[config.mk]
export PLATFORM = ihp-sg13g2
export DESIGN_NAME = bin2bcd_seq
export DESIGN_NICKNAME = d
export VERILOG_FILES = /design/src/rtl/bin2bcd_pkg.sv /design/src/rtl/bcd_add3.sv /design/src/rtl/bin2bcd_seq.sv
export SDC_FILE = /design/constraint.sdc
export NUM_CORES = 1
export LEC_CHECK = 0
export ABC_CLOCK_PERIOD_IN_PS = 800
export BUFFER_PORTS_ARGS = -buffer_cell sg13g2_buf_2
export CORE_MARGIN = 35
export CORE_UTILIZATION = 41
export CTS_CLUSTER_DIAMETER = 100
export CTS_CLUSTER_SIZE = 4
export DETAILED_ROUTE_END_ITERATION = 16
export PLACE_DENSITY = 0.74
export SYNTH_ARGS = -nofsm -noshare
export SYNTH_HDL_FRONTEND = slang
export SYNTH_SLANG_ARGS = --single-unit
[constraint.sdc]
create_clock -name clk -period 0.8 [get_ports clk]
set_input_delay 0 -clock clk [delete_from_list [all_inputs] [get_ports clk]]
set_output_delay 0 -clock clk [all_outputs]
set_load 0.01 [all_outputs]
[src/rtl/bin2bcd_pkg.sv]
// bin2bcd_pkg: shared states, digit width and sizing helpers for the BCD converter
package bin2bcd_pkg;
  typedef enum logic [1:0] {IDLE, SHIFT, DONE} state_e;
  localparam int DIGIT_W = 4;
  function automatic int int_digits(input int bin_w);
    return (bin_w + 2) / 3;
  endfunction
  function automatic longint max_dec(input int digits);
    longint r;
    r = 1;
    for (int i = 0; i < digits; i++) r = r * 10;
    return r - 1;
  endfunction
endpackage

[src/rtl/bcd_add3.sv]
// bcd_add3: adds 3 to a BCD digit of 5 or more so the following left shift carries correctly
module bcd_add3
  import bin2bcd_pkg::*;
(
  input  logic [DIGIT_W-1:0] d_i,
  output logic [DIGIT_W-1:0] d_o
);
  assign d_o = (d_i >= 4'd5) ? d_i + 4'd3 : d_i;
endmodule

[src/rtl/bin2bcd_seq.sv]
// bin2bcd_seq: shift-and-add-3 converter, one bit per clock; BIN2BCD_SAT_EN clamps out-of-range values to all nines
module bin2bcd_seq
  import bin2bcd_pkg::*;
#(
  parameter int BIN_W  = 8,
  parameter int DIGITS = 3
) (
  input  logic                      clk,
  input  logic                      rst_n,
  input  logic                      start,
  input  logic [BIN_W-1:0]          bin,
  output logic                      busy,
  output logic                      done,
  output logic [DIGIT_W*DIGITS-1:0] bcd
);
  localparam int ND = int_digits(BIN_W);
  localparam int DW = DIGIT_W * ND;
  localparam int OW = DIGIT_W * DIGITS;
  localparam int CW = $clog2(BIN_W + 1);
  state_e          state_q;
  logic [DW-1:0]   dig_q, corr, dig_d;
  logic [BIN_W-1:0] sh_q, sh_d;
  logic [CW-1:0]   cnt_q;
  logic            busy_q, done_q;
  logic [OW-1:0]   bcd_q, out_w;
`ifdef BIN2BCD_SAT_EN
  localparam logic [63:0] MAXV = 64'(max_dec(DIGITS));
  logic sat_q;
`endif
  for (genvar g = 0; g < ND; g++) begin : g_add
    bcd_add3 u_add (.d_i(dig_q[DIGIT_W*g +: DIGIT_W]), .d_o(corr[DIGIT_W*g +: DIGIT_W]));
  end
  // digits beyond the internal field read as zero; internal digits above DIGITS are dropped
  for (genvar d = 0; d < DIGITS; d++) begin : g_out
    if (d < ND) begin : g_dig
      assign out_w[DIGIT_W*d +: DIGIT_W] = dig_q[DIGIT_W*d +: DIGIT_W];
    end else begin : g_zero
      assign out_w[DIGIT_W*d +: DIGIT_W] = '0;
    end
  end
  assign dig_d = (corr << 1) | DW'(sh_q[BIN_W-1]);
  assign sh_d  = sh_q << 1;
  // conversion FSM: capture on start, BIN_W correct-and-shift steps, then publish the result
  always_ff @(posedge clk) begin
    if (!rst_n) begin
      state_q <= IDLE;
      busy_q  <= 1'b0;
      done_q  <= 1'b0;
      bcd_q   <= '0;
      cnt_q   <= '0;
    end else begin
      done_q <= 1'b0;
      case (state_q)
        IDLE: if (start) begin
          sh_q    <= bin;
          dig_q   <= '0;
          cnt_q   <= '0;
          busy_q  <= 1'b1;
          state_q <= SHIFT;
`ifdef BIN2BCD_SAT_EN
          sat_q   <= 64'(bin) > MAXV;
`endif
        end
        SHIFT: begin
          dig_q <= dig_d;
          sh_q  <= sh_d;
          cnt_q <= cnt_q + 1'b1;
          if (cnt_q == CW'(BIN_W - 1)) state_q <= DONE;
        end
        default: begin
`ifdef BIN2BCD_SAT_EN
          bcd_q <= sat_q ? {DIGITS{4'h9}} : out_w;
`else
          bcd_q <= out_w;
`endif
          done_q  <= 1'b1;
          busy_q  <= 1'b0;
          state_q <= IDLE;
        end
      endcase
    end
  end
  assign busy = busy_q;
  assign done = done_q;
  assign bcd  = bcd_q;
endmodule
==> tab_implementation.tex, run 1 <==
\begin{tabular}{lr}
\hline
Metric & Value \\
\hline
\multicolumn{2}{l}{\textbf{CTS}} \\
\quad CTS buffer count & 9 \\
\quad Clock edge transition at the registers on the reported setup and hold paths & 0.04 ns \\
\quad Clock tree from TritonCTS & built \\
\quad Number of sinks driven by the clock tree & 40 \\
\quad Clock Tree Root & sg13g2\_buf\_4 \\
\quad Depth of the CTS H-tree & 3 \\
\quad Number of buffers between clock root and the deepest sink & 2 \\
\quad Later-pin clock latency in the skew report & 0.22 ns \\
\multicolumn{2}{l}{\textbf{Synth}} \\
\quad Flip-flop and latch count after synthesis & 40 \\
\quad Fraction of synthesized cell area taken by the top area cell type & 0.5559 \\
\quad Top post-synthesis cells by area & sg13g2\_dfrbpq\_1, sg13g2\_mux2\_1, sg13g2\_o21ai\_1 \\
\quad Cells after synthesis & 180 \\
\quad Commonest register cell after synthesis & sg13g2\_dfrbpq\_1 \\
\quad Number of warnings issued by yosys & 1 \\
\quad Netlist area before placement & 3525 µm² \\
\quad Sequential element share of the synthesized area & 0.5559 \\
\quad Largest area contributor in the synthesized netlist & sg13g2\_dfrbpq\_1 \\
\quad Per-instance average area after synthesis & 19.59 µm² \\
\quad Synth cell types & 26 \\
\multicolumn{2}{l}{\textbf{Timing}} \\
\quad Crit path time final & 0.8484 ns \\
\quad Worst Slack Setup Final & -0.04841 ns \\
\quad Endpoints failing setup & 18 \\
\quad Maximum clock rate & 1179 MHz \\
\quad RSZ-0062 raised after global routing & yes \\
\quad Clock skew after layout & 0.003108 ns \\
\quad Slew @ Worst Pin & 0.1582 ns \\
\quad Max-slew headroom at the worst pin & 0.9369 \\
\quad Sum of negative setup slack & -0.5130 ns \\
\quad Post-route worst hold slack & 0.04405 ns \\
\quad Fin. max-slew vios & 0 \\
\quad Number of hold violations in the final report & 0 \\
\quad Number of max-fanout violations in the final report & 0 \\
\quad Period Utilization, post-route & 1.061 \\
\multicolumn{2}{l}{\textbf{Place}} \\
\quad Number of placed instances, taps included & 258 \\
\quad Routability cong. & 0.4853 \\
\quad Port Buffers & 24 \\
\quad Placed wire-length estimate & 4406 µm \\
\multicolumn{2}{l}{\textbf{Global routing}} \\
\quad Overall Global Routing Usage & 0.02987 \\
\quad Final global-route overflow total & 0 \\
\quad First-pass GRT wire length & 8812 µm \\
\quad Vias in the first global route & 1,467 \\
\quad Pin count of the biggest net entering global routing & 9 \\
\quad Number of antenna violations at the first check in global routing & 0 \\
\multicolumn{2}{l}{\textbf{Route}} \\
\quad Final routed wire length divided by cell count & 20.36 µm \\
\quad Drt pass-1 iters & 4 \\
\quad Count of unresolved DRC violations after routing & 0 \\
\quad Vias & 1,419 \\
\quad Final WL & 5741 µm \\
\quad Number of nets still failing antenna checks after routing & 0 \\
\quad Metal4 wire length & 39 µm \\
\quad Via density per instance & 5.032 \\
\quad Sum of Metal3 wire segment lengths after detailed routing & 2472 µm \\
\quad Starting DRT DRC Count & 57 \\
\quad Uppermost layer routed & Metal4 \\
\quad WL Metal2 & 3228 µm \\
\multicolumn{2}{l}{\textbf{Die}} \\
\quad Core outline area & 8054 µm² \\
\quad Total die area & 26,480 µm² \\
\quad Initial standard-cell utilization of the core & 0.4377 \\
\quad Boundary Pins & 25 \\
\quad Tap cell count & 0 \\
\quad Number of cell rows & 23 \\
\quad Die H & 162.7 µm \\
\quad Die W & 162.7 µm \\
\multicolumn{2}{l}{\textbf{Pwr}} \\
\quad Peak ir drop on the vdd network & 0.008553 V \\
\quad Total power per unit cell area & 946.3 nW/µm² \\
\quad Leakage power total & 245.6 nW \\
\multicolumn{2}{l}{\textbf{Setup path}} \\
\quad Startpoint-to-endpoint class of the critical path & reg -> reg \\
\quad Sort of element at the start of the critical path & flop \\
\quad Worst EP required & 0.91 ns \\
\quad Data arrival time at the worst-slack endpoint & 0.96 ns \\
\quad Critical Path Sink Type & flop \\
\quad Largest fanout of any net on the critical path & 7 \\
\multicolumn{2}{l}{\textbf{Job}} \\
\quad Total of max-cap violations & 0 \\
\multicolumn{2}{l}{\textbf{Layout}} \\
\quad Most common cell after layout, fill and taps aside & sg13g2\_tiehi \\
\quad Top library cells by usage in the layout, fill and taps aside & sg13g2\_tiehi, sg13g2\_dfrbpq\_1, sg13g2\_buf\_2, sg13g2\_mux2\_1, sg13g2\_buf\_1 \\
\quad NumNets Final & 288 \\
\quad ANT cells & 0 \\
\quad Final Instance Count excl. Fillers & 282 \\
\quad Layout Utilization & 0.5549 \\
\quad Area growth from synthesis to layout & 26.76\% \\
\quad Proportion of layout cells with a drive suffix above 1 & 0.2163 \\
\multicolumn{2}{l}{\textbf{Run status}} \\
\quad Violated checks & negative setup slack \\
\quad Run status & finished with violations \\
\multicolumn{2}{l}{\textbf{Hold path}} \\
\quad Worst min-delay path class & in -> reg \\
\hline
\end{tabular}
-- synthesized netlist by cell type (3+ instances only) --
| cell | count |
|---|---|
| sg13g2_inv_1 | 3 |
| sg13g2_nand2b_1 | 3 |
| sg13g2_nor2_1 | 13 |
| sg13g2_and2_1 | 16 |
| sg13g2_nand2_1 | 13 |
| sg13g2_a21oi_1 | 10 |
| sg13g2_buf_2 | 3 |
| sg13g2_dfrbpq_1 | 40 |
| sg13g2_mux2_1 | 27 |
| sg13g2_o21ai_1 | 17 |
| sg13g2_nor2b_1 | 3 |
| sg13g2_a22oi_1 | 6 |
| sg13g2_nand3_1 | 6 |
| sg13g2_nor3_1 | 3 |
-- final timing paths --
| check | from | cells past startpoint | slack [ns] | end |
|---|---|---|---|---|
| hold reg to reg | busy$_SDFFE_PN0P_ | 2 | 0.28 | busy$_SDFFE_PN0P_ |
| setup / recovery | state_q[1]$_SDFFE_PN0P_ | 6 | -0.05 | state_q[0]$_SDFFE_PN0P_ |
| hold / removal | bin[0] | 4 | 0.04 | sh_q[0]$_SDFFCE_PP0P_ |
| setup reg to reg | state_q[1]$_SDFFE_PN0P_ | 6 | -0.05 | state_q[0]$_SDFFE_PN0P_ |
-- what timing repair did --
action | 4_1_cts | 5_1_grt
gates resized for setup | 11 | 8
setup buffers | 2 | 5
pin swaps | 4 | 8
hold endpoints to repair | 1 | 0
hold buffers | 1 | 0
setup endpoints to repair | 22 | 30
-- logic make-up (layout without fill, tap and decap cells) --
group / Yosys count / after routing / synth area share
xor+xnor: 2 / 2 / 0.008235
other cells: 1 / 40 / 0.002059
buf+inv: 12 / 75 / 0.04684
flops: 40 / 40 / 0.5559
compound gates: 34 / 34 / 0.09155
simple gates: 64 / 64 / 0.1565
mux: 27 / 27 / 0.1390
-- area by class of cell --
class	instances	area [µm²]
multi-input combinational	127	1439
sequential	40	1963
inverter	3	21.77
fill	456	3585
clock buffer	16	181.4
tie	40	290.3
timing repair buffer	56	573.4
-- sequential cells by signal (all words and copies together), names as in the netlist --
| signal | cells |
|---|---|
| cnt_q | 4 |
| dig_q | 12 |
| done | 1 |
| state_q | 2 |
| bcd | 12 |
| busy | 1 |
| sh_q | 8 |
-- power by group --
group | switching, mW | total, mW | internal (mW)
Clock | 0.454 | 0.964 | 0.510
Combinational | 0.146 | 0.327 | 0.180
Sequential | 0.0704 | 2.94 | 2.87
Total | 0.671 | 4.23 | 3.56
-- per-layer routing --
layer | vias to the layer above | global-route usage
Metal5 | - | 0
Metal4 | 0 | 0
Metal3 | 12 | 0.04762
Metal2 | 595 | 0.07471
Metal1 | 812 | -
-- worst max-delay path, stage by stage, from the launching register on --
cell,delay [ns]
sg13g2_dfrbpq_2,0.22
sg13g2_nor2b_2,0.07
sg13g2_o21ai_1,0.10
sg13g2_buf_2,0.14
sg13g2_buf_1,0.08
sg13g2_buf_2,0.07
sg13g2_a21oi_2,0.05
-- through the flow --
step           instance area [µm²]  power (mW)  setup WS [ns]
6_report                      4469       4.229       -0.04841
5_1_grt                       4469       4.388        -0.1336
4_1_cts                       4391       4.253       -0.03088
3_5_place_dp                  4130       3.265       -0.04513
3_3_place_gp                  4130       3.256      -0.001931
2_1_floorplan                 3810       3.167       -0.01740
(Power assumes the default switching activity.)
==> run 2: changes to the inputs <==
ABC_AREA = 1   (was default)
SYNTH_HIERARCHICAL = 1   (was default)
==> tab_implementation.tex, run 2 <==
\begin{tabular}{lr}
\hline
Metric & Value \\
\hline
\multicolumn{2}{l}{\textbf{Run status}} \\
\quad Run status & finished with violations \\
\quad Violated checks & negative setup slack \\
\multicolumn{2}{l}{\textbf{Pwr}} \\
\quad Fraction of power consumed by sequential logic & 0.698 \\
\quad Switching power of the nets & 0.7562 mW \\
\quad Sw Ratio & 0.1771 \\
\quad Peak ir drop on the vdd network & 0.01246 V \\
\quad Portion of total power attributed to combinational logic & 0.105 \\
\quad Internal portion of total power & 3.515 mW \\
\quad Total power per unit cell area & 962.8 nW/µm² \\
\quad Share of total power in the clock network & 0.196 \\
\quad Leakage power total & 247.4 nW \\
\multicolumn{2}{l}{\textbf{Place}} \\
\quad Placed wire-length estimate & 4639 µm \\
\quad Routability cong. & 0.4794 \\
\quad Port Buffers & 24 \\
\quad Instance area at placement & 4119 µm² \\
\multicolumn{2}{l}{\textbf{Synth}} \\
\quad Netlist area before placement & 3563 µm² \\
\quad Cells after synthesis & 230 \\
\quad Per-instance average area after synthesis & 15.49 µm² \\
\quad Number of warnings issued by yosys & 6 \\
\multicolumn{2}{l}{\textbf{Layout}} \\
\quad Summed area of non-filler cells in the final layout & 4436 µm² \\
\quad Area growth from synthesis to layout & 24.49\% \\
\quad Layout Utilization & 0.5480 \\
\quad Most common cell after layout, fill and taps aside & sg13g2\_nand2\_1 \\
\quad ANT cells & 0 \\
\quad Proportion of layout cells with a drive suffix above 1 & 0.2617 \\
\quad NumNets Final & 334 \\
\quad Filler Cell Count & 470 \\
\quad Top library cells by usage in the layout, fill and taps aside & sg13g2\_nand2\_1, sg13g2\_o21ai\_1, sg13g2\_tiehi, sg13g2\_dfrbpq\_1, sg13g2\_buf\_2 \\
\multicolumn{2}{l}{\textbf{Route}} \\
\quad Sum of Metal3 wire segment lengths after detailed routing & 2512 µm \\
\quad Via density per instance & 4.978 \\
\quad Final WL & 6050 µm \\
\quad Starting DRT DRC Count & 70 \\
\quad Drt pass-1 iters & 4 \\
\quad Count of unresolved DRC violations after routing & 0 \\
\quad Metal4 wire length & 98 µm \\
\quad Vias & 1,598 \\
\quad WL Metal2 & 3415 µm \\
\quad Number of nets still failing antenna checks after routing & 0 \\
\quad Final routed wire length divided by cell count & 18.85 µm \\
\multicolumn{2}{l}{\textbf{Timing}} \\
\quad Fin. max-slew vios & 0 \\
\quad Clock skew after layout & 0.004615 ns \\
\quad Period Utilization, post-route & 1.008 \\
\quad Post-route worst hold slack & 0.01990 ns \\
\quad Sum of negative setup slack & -0.007440 ns \\
\quad Slew @ Worst Pin & 0.1447 ns \\
\quad Maximum clock rate & 1240 MHz \\
\quad Crit path time final & 0.8062 ns \\
\quad RSZ-0062 raised after global routing & yes \\
\quad Endpoints failing setup & 3 \\
\quad Number of hold violations in the final report & 0 \\
\quad Max-slew headroom at the worst pin & 0.9423 \\
\quad Number of max-fanout violations in the final report & 0 \\
\quad Worst Slack Setup Final & -0.006184 ns \\
\multicolumn{2}{l}{\textbf{Hold path}} \\
\quad Worst min-delay path class & in -> reg \\
\multicolumn{2}{l}{\textbf{CTS}} \\
\quad Depth of the CTS H-tree & 3 \\
\quad Number of sinks driven by the clock tree & 40 \\
\quad Clock Tree Root & sg13g2\_buf\_4 \\
\quad Later-pin clock latency in the skew report & 0.22 ns \\
\quad Clock tree from TritonCTS & built \\
\quad Number of buffers between clock root and the deepest sink & 2 \\
\quad CTS buffer count & 9 \\
\quad Clock edge transition at the registers on the reported setup and hold paths & 0.04 ns \\
\multicolumn{2}{l}{\textbf{Global routing}} \\
\quad Final global-route overflow total & 0 \\
\quad First-pass GRT wire length & 9295 µm \\
\quad Pin count of the biggest net entering global routing & 9 \\
\quad Number of antenna violations at the first check in global routing & 0 \\
\quad Overall Global Routing Usage & 0.03133 \\
\quad Vias in the first global route & 1,603 \\
\multicolumn{2}{l}{\textbf{Die}} \\
\quad Die H & 163.2 µm \\
\quad Total die area & 26,640 µm² \\
\quad Boundary Pins & 25 \\
\quad Number of cell rows & 23 \\
\quad Tap cell count & 0 \\
\quad Core outline area & 8096 µm² \\
\quad Initial standard-cell utilization of the core & 0.4402 \\
\quad Die W & 163.2 µm \\
\multicolumn{2}{l}{\textbf{Setup path}} \\
\quad Largest fanout of any net on the critical path & 7 \\
\quad R2R Setup Slk & -0.006 ns \\
\quad Critical Path Sink Type & flop \\
\quad Worst EP required & 0.89 ns \\
\quad Maximum single-stage delay on the critical path & 0.22 ns \\
\quad Sort of element at the start of the critical path & flop \\
\quad Dominant delay contributor by cell family on the critical path & flip-flops \\
\quad Cell with the largest stage delay on the worst path & sg13g2\_dfrbpq\_2 \\
\quad Data arrival time at the worst-slack endpoint & 0.89 ns \\
\quad Cell Chain, Critical Path & inv\_4, nand2\_2, buf\_8, nand2\_1, o21ai\_1, o21ai\_1 \\
\quad Most common cell type on the critical path & sg13g2\_o21ai\_1 \\
\quad Sum of buffers and inverters on the critical path & 2 \\
\quad Startpoint-to-endpoint class of the critical path & reg -> reg \\
\multicolumn{2}{l}{\textbf{Job}} \\
\quad Total of max-cap violations & 0 \\
\hline
\end{tabular}
## run 2: area by class of cell
type                    count  area, µm²  area share
flip-flops and latches     40       1970      0.4442
multi-input cells         146       1301      0.2933
inverters                  37      241.3     0.05440
repair buffers             49      502.6      0.1133
tie cells                  40      290.3     0.06544
clock buffers               9      130.6     0.02945
## run 2: routing by layer
layer | share of wire | track usage | vias to the layer above
Metal1 | - | - | 895
Metal3 | 0.42 | 0.05078 | 24
Metal2 | 0.56 | 0.07730 | 676
Metal4 | 0.016 | 0 | 3
Metal5 | 0.0038 | 0 | -
## run 2: final timing paths
kind / startpoint / endpoint / cells after the start
worst min-delay path: start / busy$_SDFFE_PN0P_ / 3
worst max-delay path: state_q[1]$_SDFFE_PN0P_ / sh_q[4]$_DFFE_PP_ / 6
worst min register to register: bcd[10]$_SDFFE_PN0N_ / bcd[10]$_SDFFE_PN0N_ / 2
worst max register to register: state_q[1]$_SDFFE_PN0P_ / sh_q[4]$_DFFE_PP_ / 6
## run 2: per-stage QoR
stage	total power [mW]	setup slack [ns]	cells
6_report	4.271	-0.006184	321
5_1_grt	4.439	-0.07014	321
4_1_cts	4.251	0.007401	314
3_5_place_dp	3.397	-0.01520	301
3_3_place_gp	3.384	0.002240	301
2_1_floorplan	3.287	0.04388	269
## run 2: repair_timing
| item | CTS | global route |
|---|---|---|
| pin swaps | 2 | 7 |
| hold endpoints to repair | 5 | 3 |
| setup buffers | 3 | 6 |
| hold buffers | 1 | 1 |
| setup endpoints to repair | 19 | 27 |
| gates resized for setup | 3 | 22 |
## run 2: power by group through the flow
stage                     Combinational [mW]  Sequential, mW  Clock (mW)
final                                  0.450            2.98       0.839
after global routing                   0.507            2.99       0.942
after detailed placement               0.392            3.01           0
after CTS                              0.404            2.98       0.871
after floorplan                        0.300            2.99           0
after global placement                 0.380            3.00           0
## run 2: worst register-to-register path, stage delays in order (launching register included)
cell,delay (ns)
sg13g2_dfrbpq_2,0.22
sg13g2_inv_4,0.04
sg13g2_nand2_2,0.10
sg13g2_buf_8,0.11
sg13g2_nand2_1,0.03
sg13g2_o21ai_1,0.05
sg13g2_o21ai_1,0.10
==> run 3: changes to the inputs <==
ABC_AREA = 0   (was 1)
==> tab_implementation.tex, run 3 <==
\begin{tabular}{lr}
\hline
Metric & Value \\
\hline
\multicolumn{2}{l}{\textbf{Run status}} \\
\quad Run status & finished with violations \\
\quad Violated checks & negative setup slack \\
\multicolumn{2}{l}{\textbf{Layout}} \\
\quad Summed area of non-filler cells in the final layout & 4621 µm² \\
\quad NumNets Final & 316 \\
\quad Multi-input gate area & 1566 µm² \\
\quad Area growth from synthesis to layout & 23.46\% \\
\quad Most common cell after layout, fill and taps aside & sg13g2\_tiehi \\
\quad Layout Utilization & 0.5360 \\
\quad ANT cells & 0 \\
\quad Total area of sequential cells & 1981 µm² \\
\quad Filler Cell Count & 505 \\
\quad Proportion of layout cells with a drive suffix above 1 & 0.2442 \\
\quad Top library cells by usage in the layout, fill and taps aside & sg13g2\_tiehi, sg13g2\_dfrbpq\_1, sg13g2\_buf\_2, sg13g2\_mux2\_1 \\
\multicolumn{2}{l}{\textbf{Place}} \\
\quad Minimum setup slack after placement & -0.03865 ns \\
\quad Placed wire-length estimate & 4563 µm \\
\quad Routability cong. & 0.4821 \\
\quad Port Buffers & 24 \\
\quad Instance area at placement & 4313 µm² \\
\multicolumn{2}{l}{\textbf{Die}} \\
\quad Tap cell count & 0 \\
\quad Core outline area & 8622 µm² \\
\quad Boundary Pins & 25 \\
\quad Die W & 165.6 µm \\
\quad Initial standard-cell utilization of the core & 0.4341 \\
\quad Die H & 165.6 µm \\
\quad Total die area & 27,410 µm² \\
\quad Number of cell rows & 24 \\
\multicolumn{2}{l}{\textbf{Timing}} \\
\quad Maximum clock rate & 1174 MHz \\
\quad Period Utilization, post-route & 1.065 \\
\quad RSZ-0062 raised after global routing & yes \\
\quad Fin. max-slew vios & 0 \\
\quad Endpoints failing setup & 20 \\
\quad Clock skew after layout & 0.003574 ns \\
\quad Number of max-fanout violations in the final report & 0 \\
\quad Slew @ Worst Pin & 0.1806 ns \\
\quad Crit path time final & 0.8517 ns \\
\quad Max-slew headroom at the worst pin & 0.9280 \\
\quad Number of hold violations in the final report & 0 \\
\quad Worst Slack Setup Final & -0.05173 ns \\
\multicolumn{2}{l}{\textbf{Setup path}} \\
\quad Largest fanout of any net on the critical path & 8 \\
\quad Startpoint-to-endpoint class of the critical path & reg -> reg \\
\quad Sort of element at the start of the critical path & flop \\
\quad Critical Path Sink Type & flop \\
\quad Worst EP required & 0.91 ns \\
\quad Data arrival time at the worst-slack endpoint & 0.96 ns \\
\multicolumn{2}{l}{\textbf{Route}} \\
\quad Count of unresolved DRC violations after routing & 0 \\
\quad Uppermost layer routed & Metal4 \\
\quad Via density per instance & 5.198 \\
\quad Vias & 1,575 \\
\quad WL Metal2 & 3492 µm \\
\quad Sum of Metal3 wire segment lengths after detailed routing & 2506 µm \\
\quad Drt pass-1 iters & 4 \\
\quad Number of nets still failing antenna checks after routing & 0 \\
\quad Metal4 wire length & 215 µm \\
\quad Final WL & 6215 µm \\
\quad Final routed wire length divided by cell count & 20.51 µm \\
\quad Starting DRT DRC Count & 66 \\
\multicolumn{2}{l}{\textbf{Global routing}} \\
\quad Final global-route overflow total & 0 \\
\quad Number of antenna violations at the first check in global routing & 0 \\
\quad Pin count of the biggest net entering global routing & 9 \\
\quad Overall Global Routing Usage & 0.03068 \\
\quad Vias in the first global route & 1,531 \\
\quad First-pass GRT wire length & 9280 µm \\
\multicolumn{2}{l}{\textbf{CTS}} \\
\quad Depth of the CTS H-tree & 3 \\
\quad CTS buffer count & 9 \\
\quad Clock tree from TritonCTS & built \\
\quad Number of buffers between clock root and the deepest sink & 2 \\
\quad Clock Tree Root & sg13g2\_buf\_4 \\
\quad Later-pin clock latency in the skew report & 0.22 ns \\
\quad Number of sinks driven by the clock tree & 40 \\
\quad Clock edge transition at the registers on the reported setup and hold paths & 0.04 ns \\
\multicolumn{2}{l}{\textbf{Synth}} \\
\quad Number of warnings issued by yosys & 6 \\
\quad Netlist area before placement & 3743 µm² \\
\quad Per-instance average area after synthesis & 17.82 µm² \\
\quad Cells after synthesis & 210 \\
\multicolumn{2}{l}{\textbf{Pwr}} \\
\quad Post-layout power & 4.140 mW \\
\quad Total power per unit cell area & 895.8 nW/µm² \\
\quad Leakage power total & 269.6 nW \\
\quad Peak ir drop on the vdd network & 0.004894 V \\
\multicolumn{2}{l}{\textbf{Hold path}} \\
\quad Worst min-delay path class & in -> reg \\
\multicolumn{2}{l}{\textbf{Job}} \\
\quad Total of max-cap violations & 0 \\
\hline
\end{tabular}
-- run 3: final timing paths --
path / depth (start not counted) / endpoint / from / slack (ns)
setup / recovery: 5 / dig_q[7]$_SDFFCE_PN0P_ / state_q[1]$_SDFFE_PN0P_ / -0.05
hold / removal: 3 / cnt_q[3]$_SDFFE_PN0P_ / rst_n / 0.03
setup reg to reg: 5 / dig_q[7]$_SDFFCE_PN0P_ / state_q[1]$_SDFFE_PN0P_ / -0.05
hold reg to reg: 2 / busy$_SDFFE_PN0P_ / busy$_SDFFE_PN0P_ / 0.29
-- run 3: critical path, stage by stage, from the launching register on --
cell	delay (ns)
sg13g2_dfrbpq_2	0.21
sg13g2_nand3b_1	0.18
sg13g2_buf_4	0.13
sg13g2_buf_8	0.09
sg13g2_nor2_2	0.05
sg13g2_a21o_1	0.08
-- run 3: metal layers --
metal / track usage / vias to the layer above
Metal3: 0.04413 / 31
Metal1: - / 866
Metal5: 0 / -
Metal2: 0.08280 / 678
Metal4: 0 / 0
-- run 3: area by class of cell --
type	count	share of cell area
multi-input combinational	142	0.3388
inverter	17	0.02002
timing repair buffer	55	0.1213
clock buffer	9	0.02827
tie	40	0.06282
sequential	40	0.4287
-- run 3: report_power, final --
| part | internal (mW) | total (mW) | switching, mW |
|---|---|---|---|
| sequential | 2.88 | 2.95 | 0.0728 |
| clock | 0.412 | 0.830 | 0.418 |
| combinational | 0.216 | 0.359 | 0.143 |
| total | 3.51 | 4.14 | 0.634 |
-- run 3: through the flow --
step                hold slack, ns  setup TNS (ns)  instances
floorplan                  0.09128         -0.1640        249
global placement            0.2117        -0.03603        288
detailed placement          0.2165         -0.7823        288
CTS                        0.01296               0        300
global route              0.009378          -1.397        303
finish                     0.02919         -0.5835        303
-- run 3: what timing repair did --
action,CTS,global route
hold buffers,1,0
pin swaps,1,2
endpoints found under the hold margin,1,0
endpoints found under the setup margin,33,31
resized for setup,7,24
setup buffers,2,4
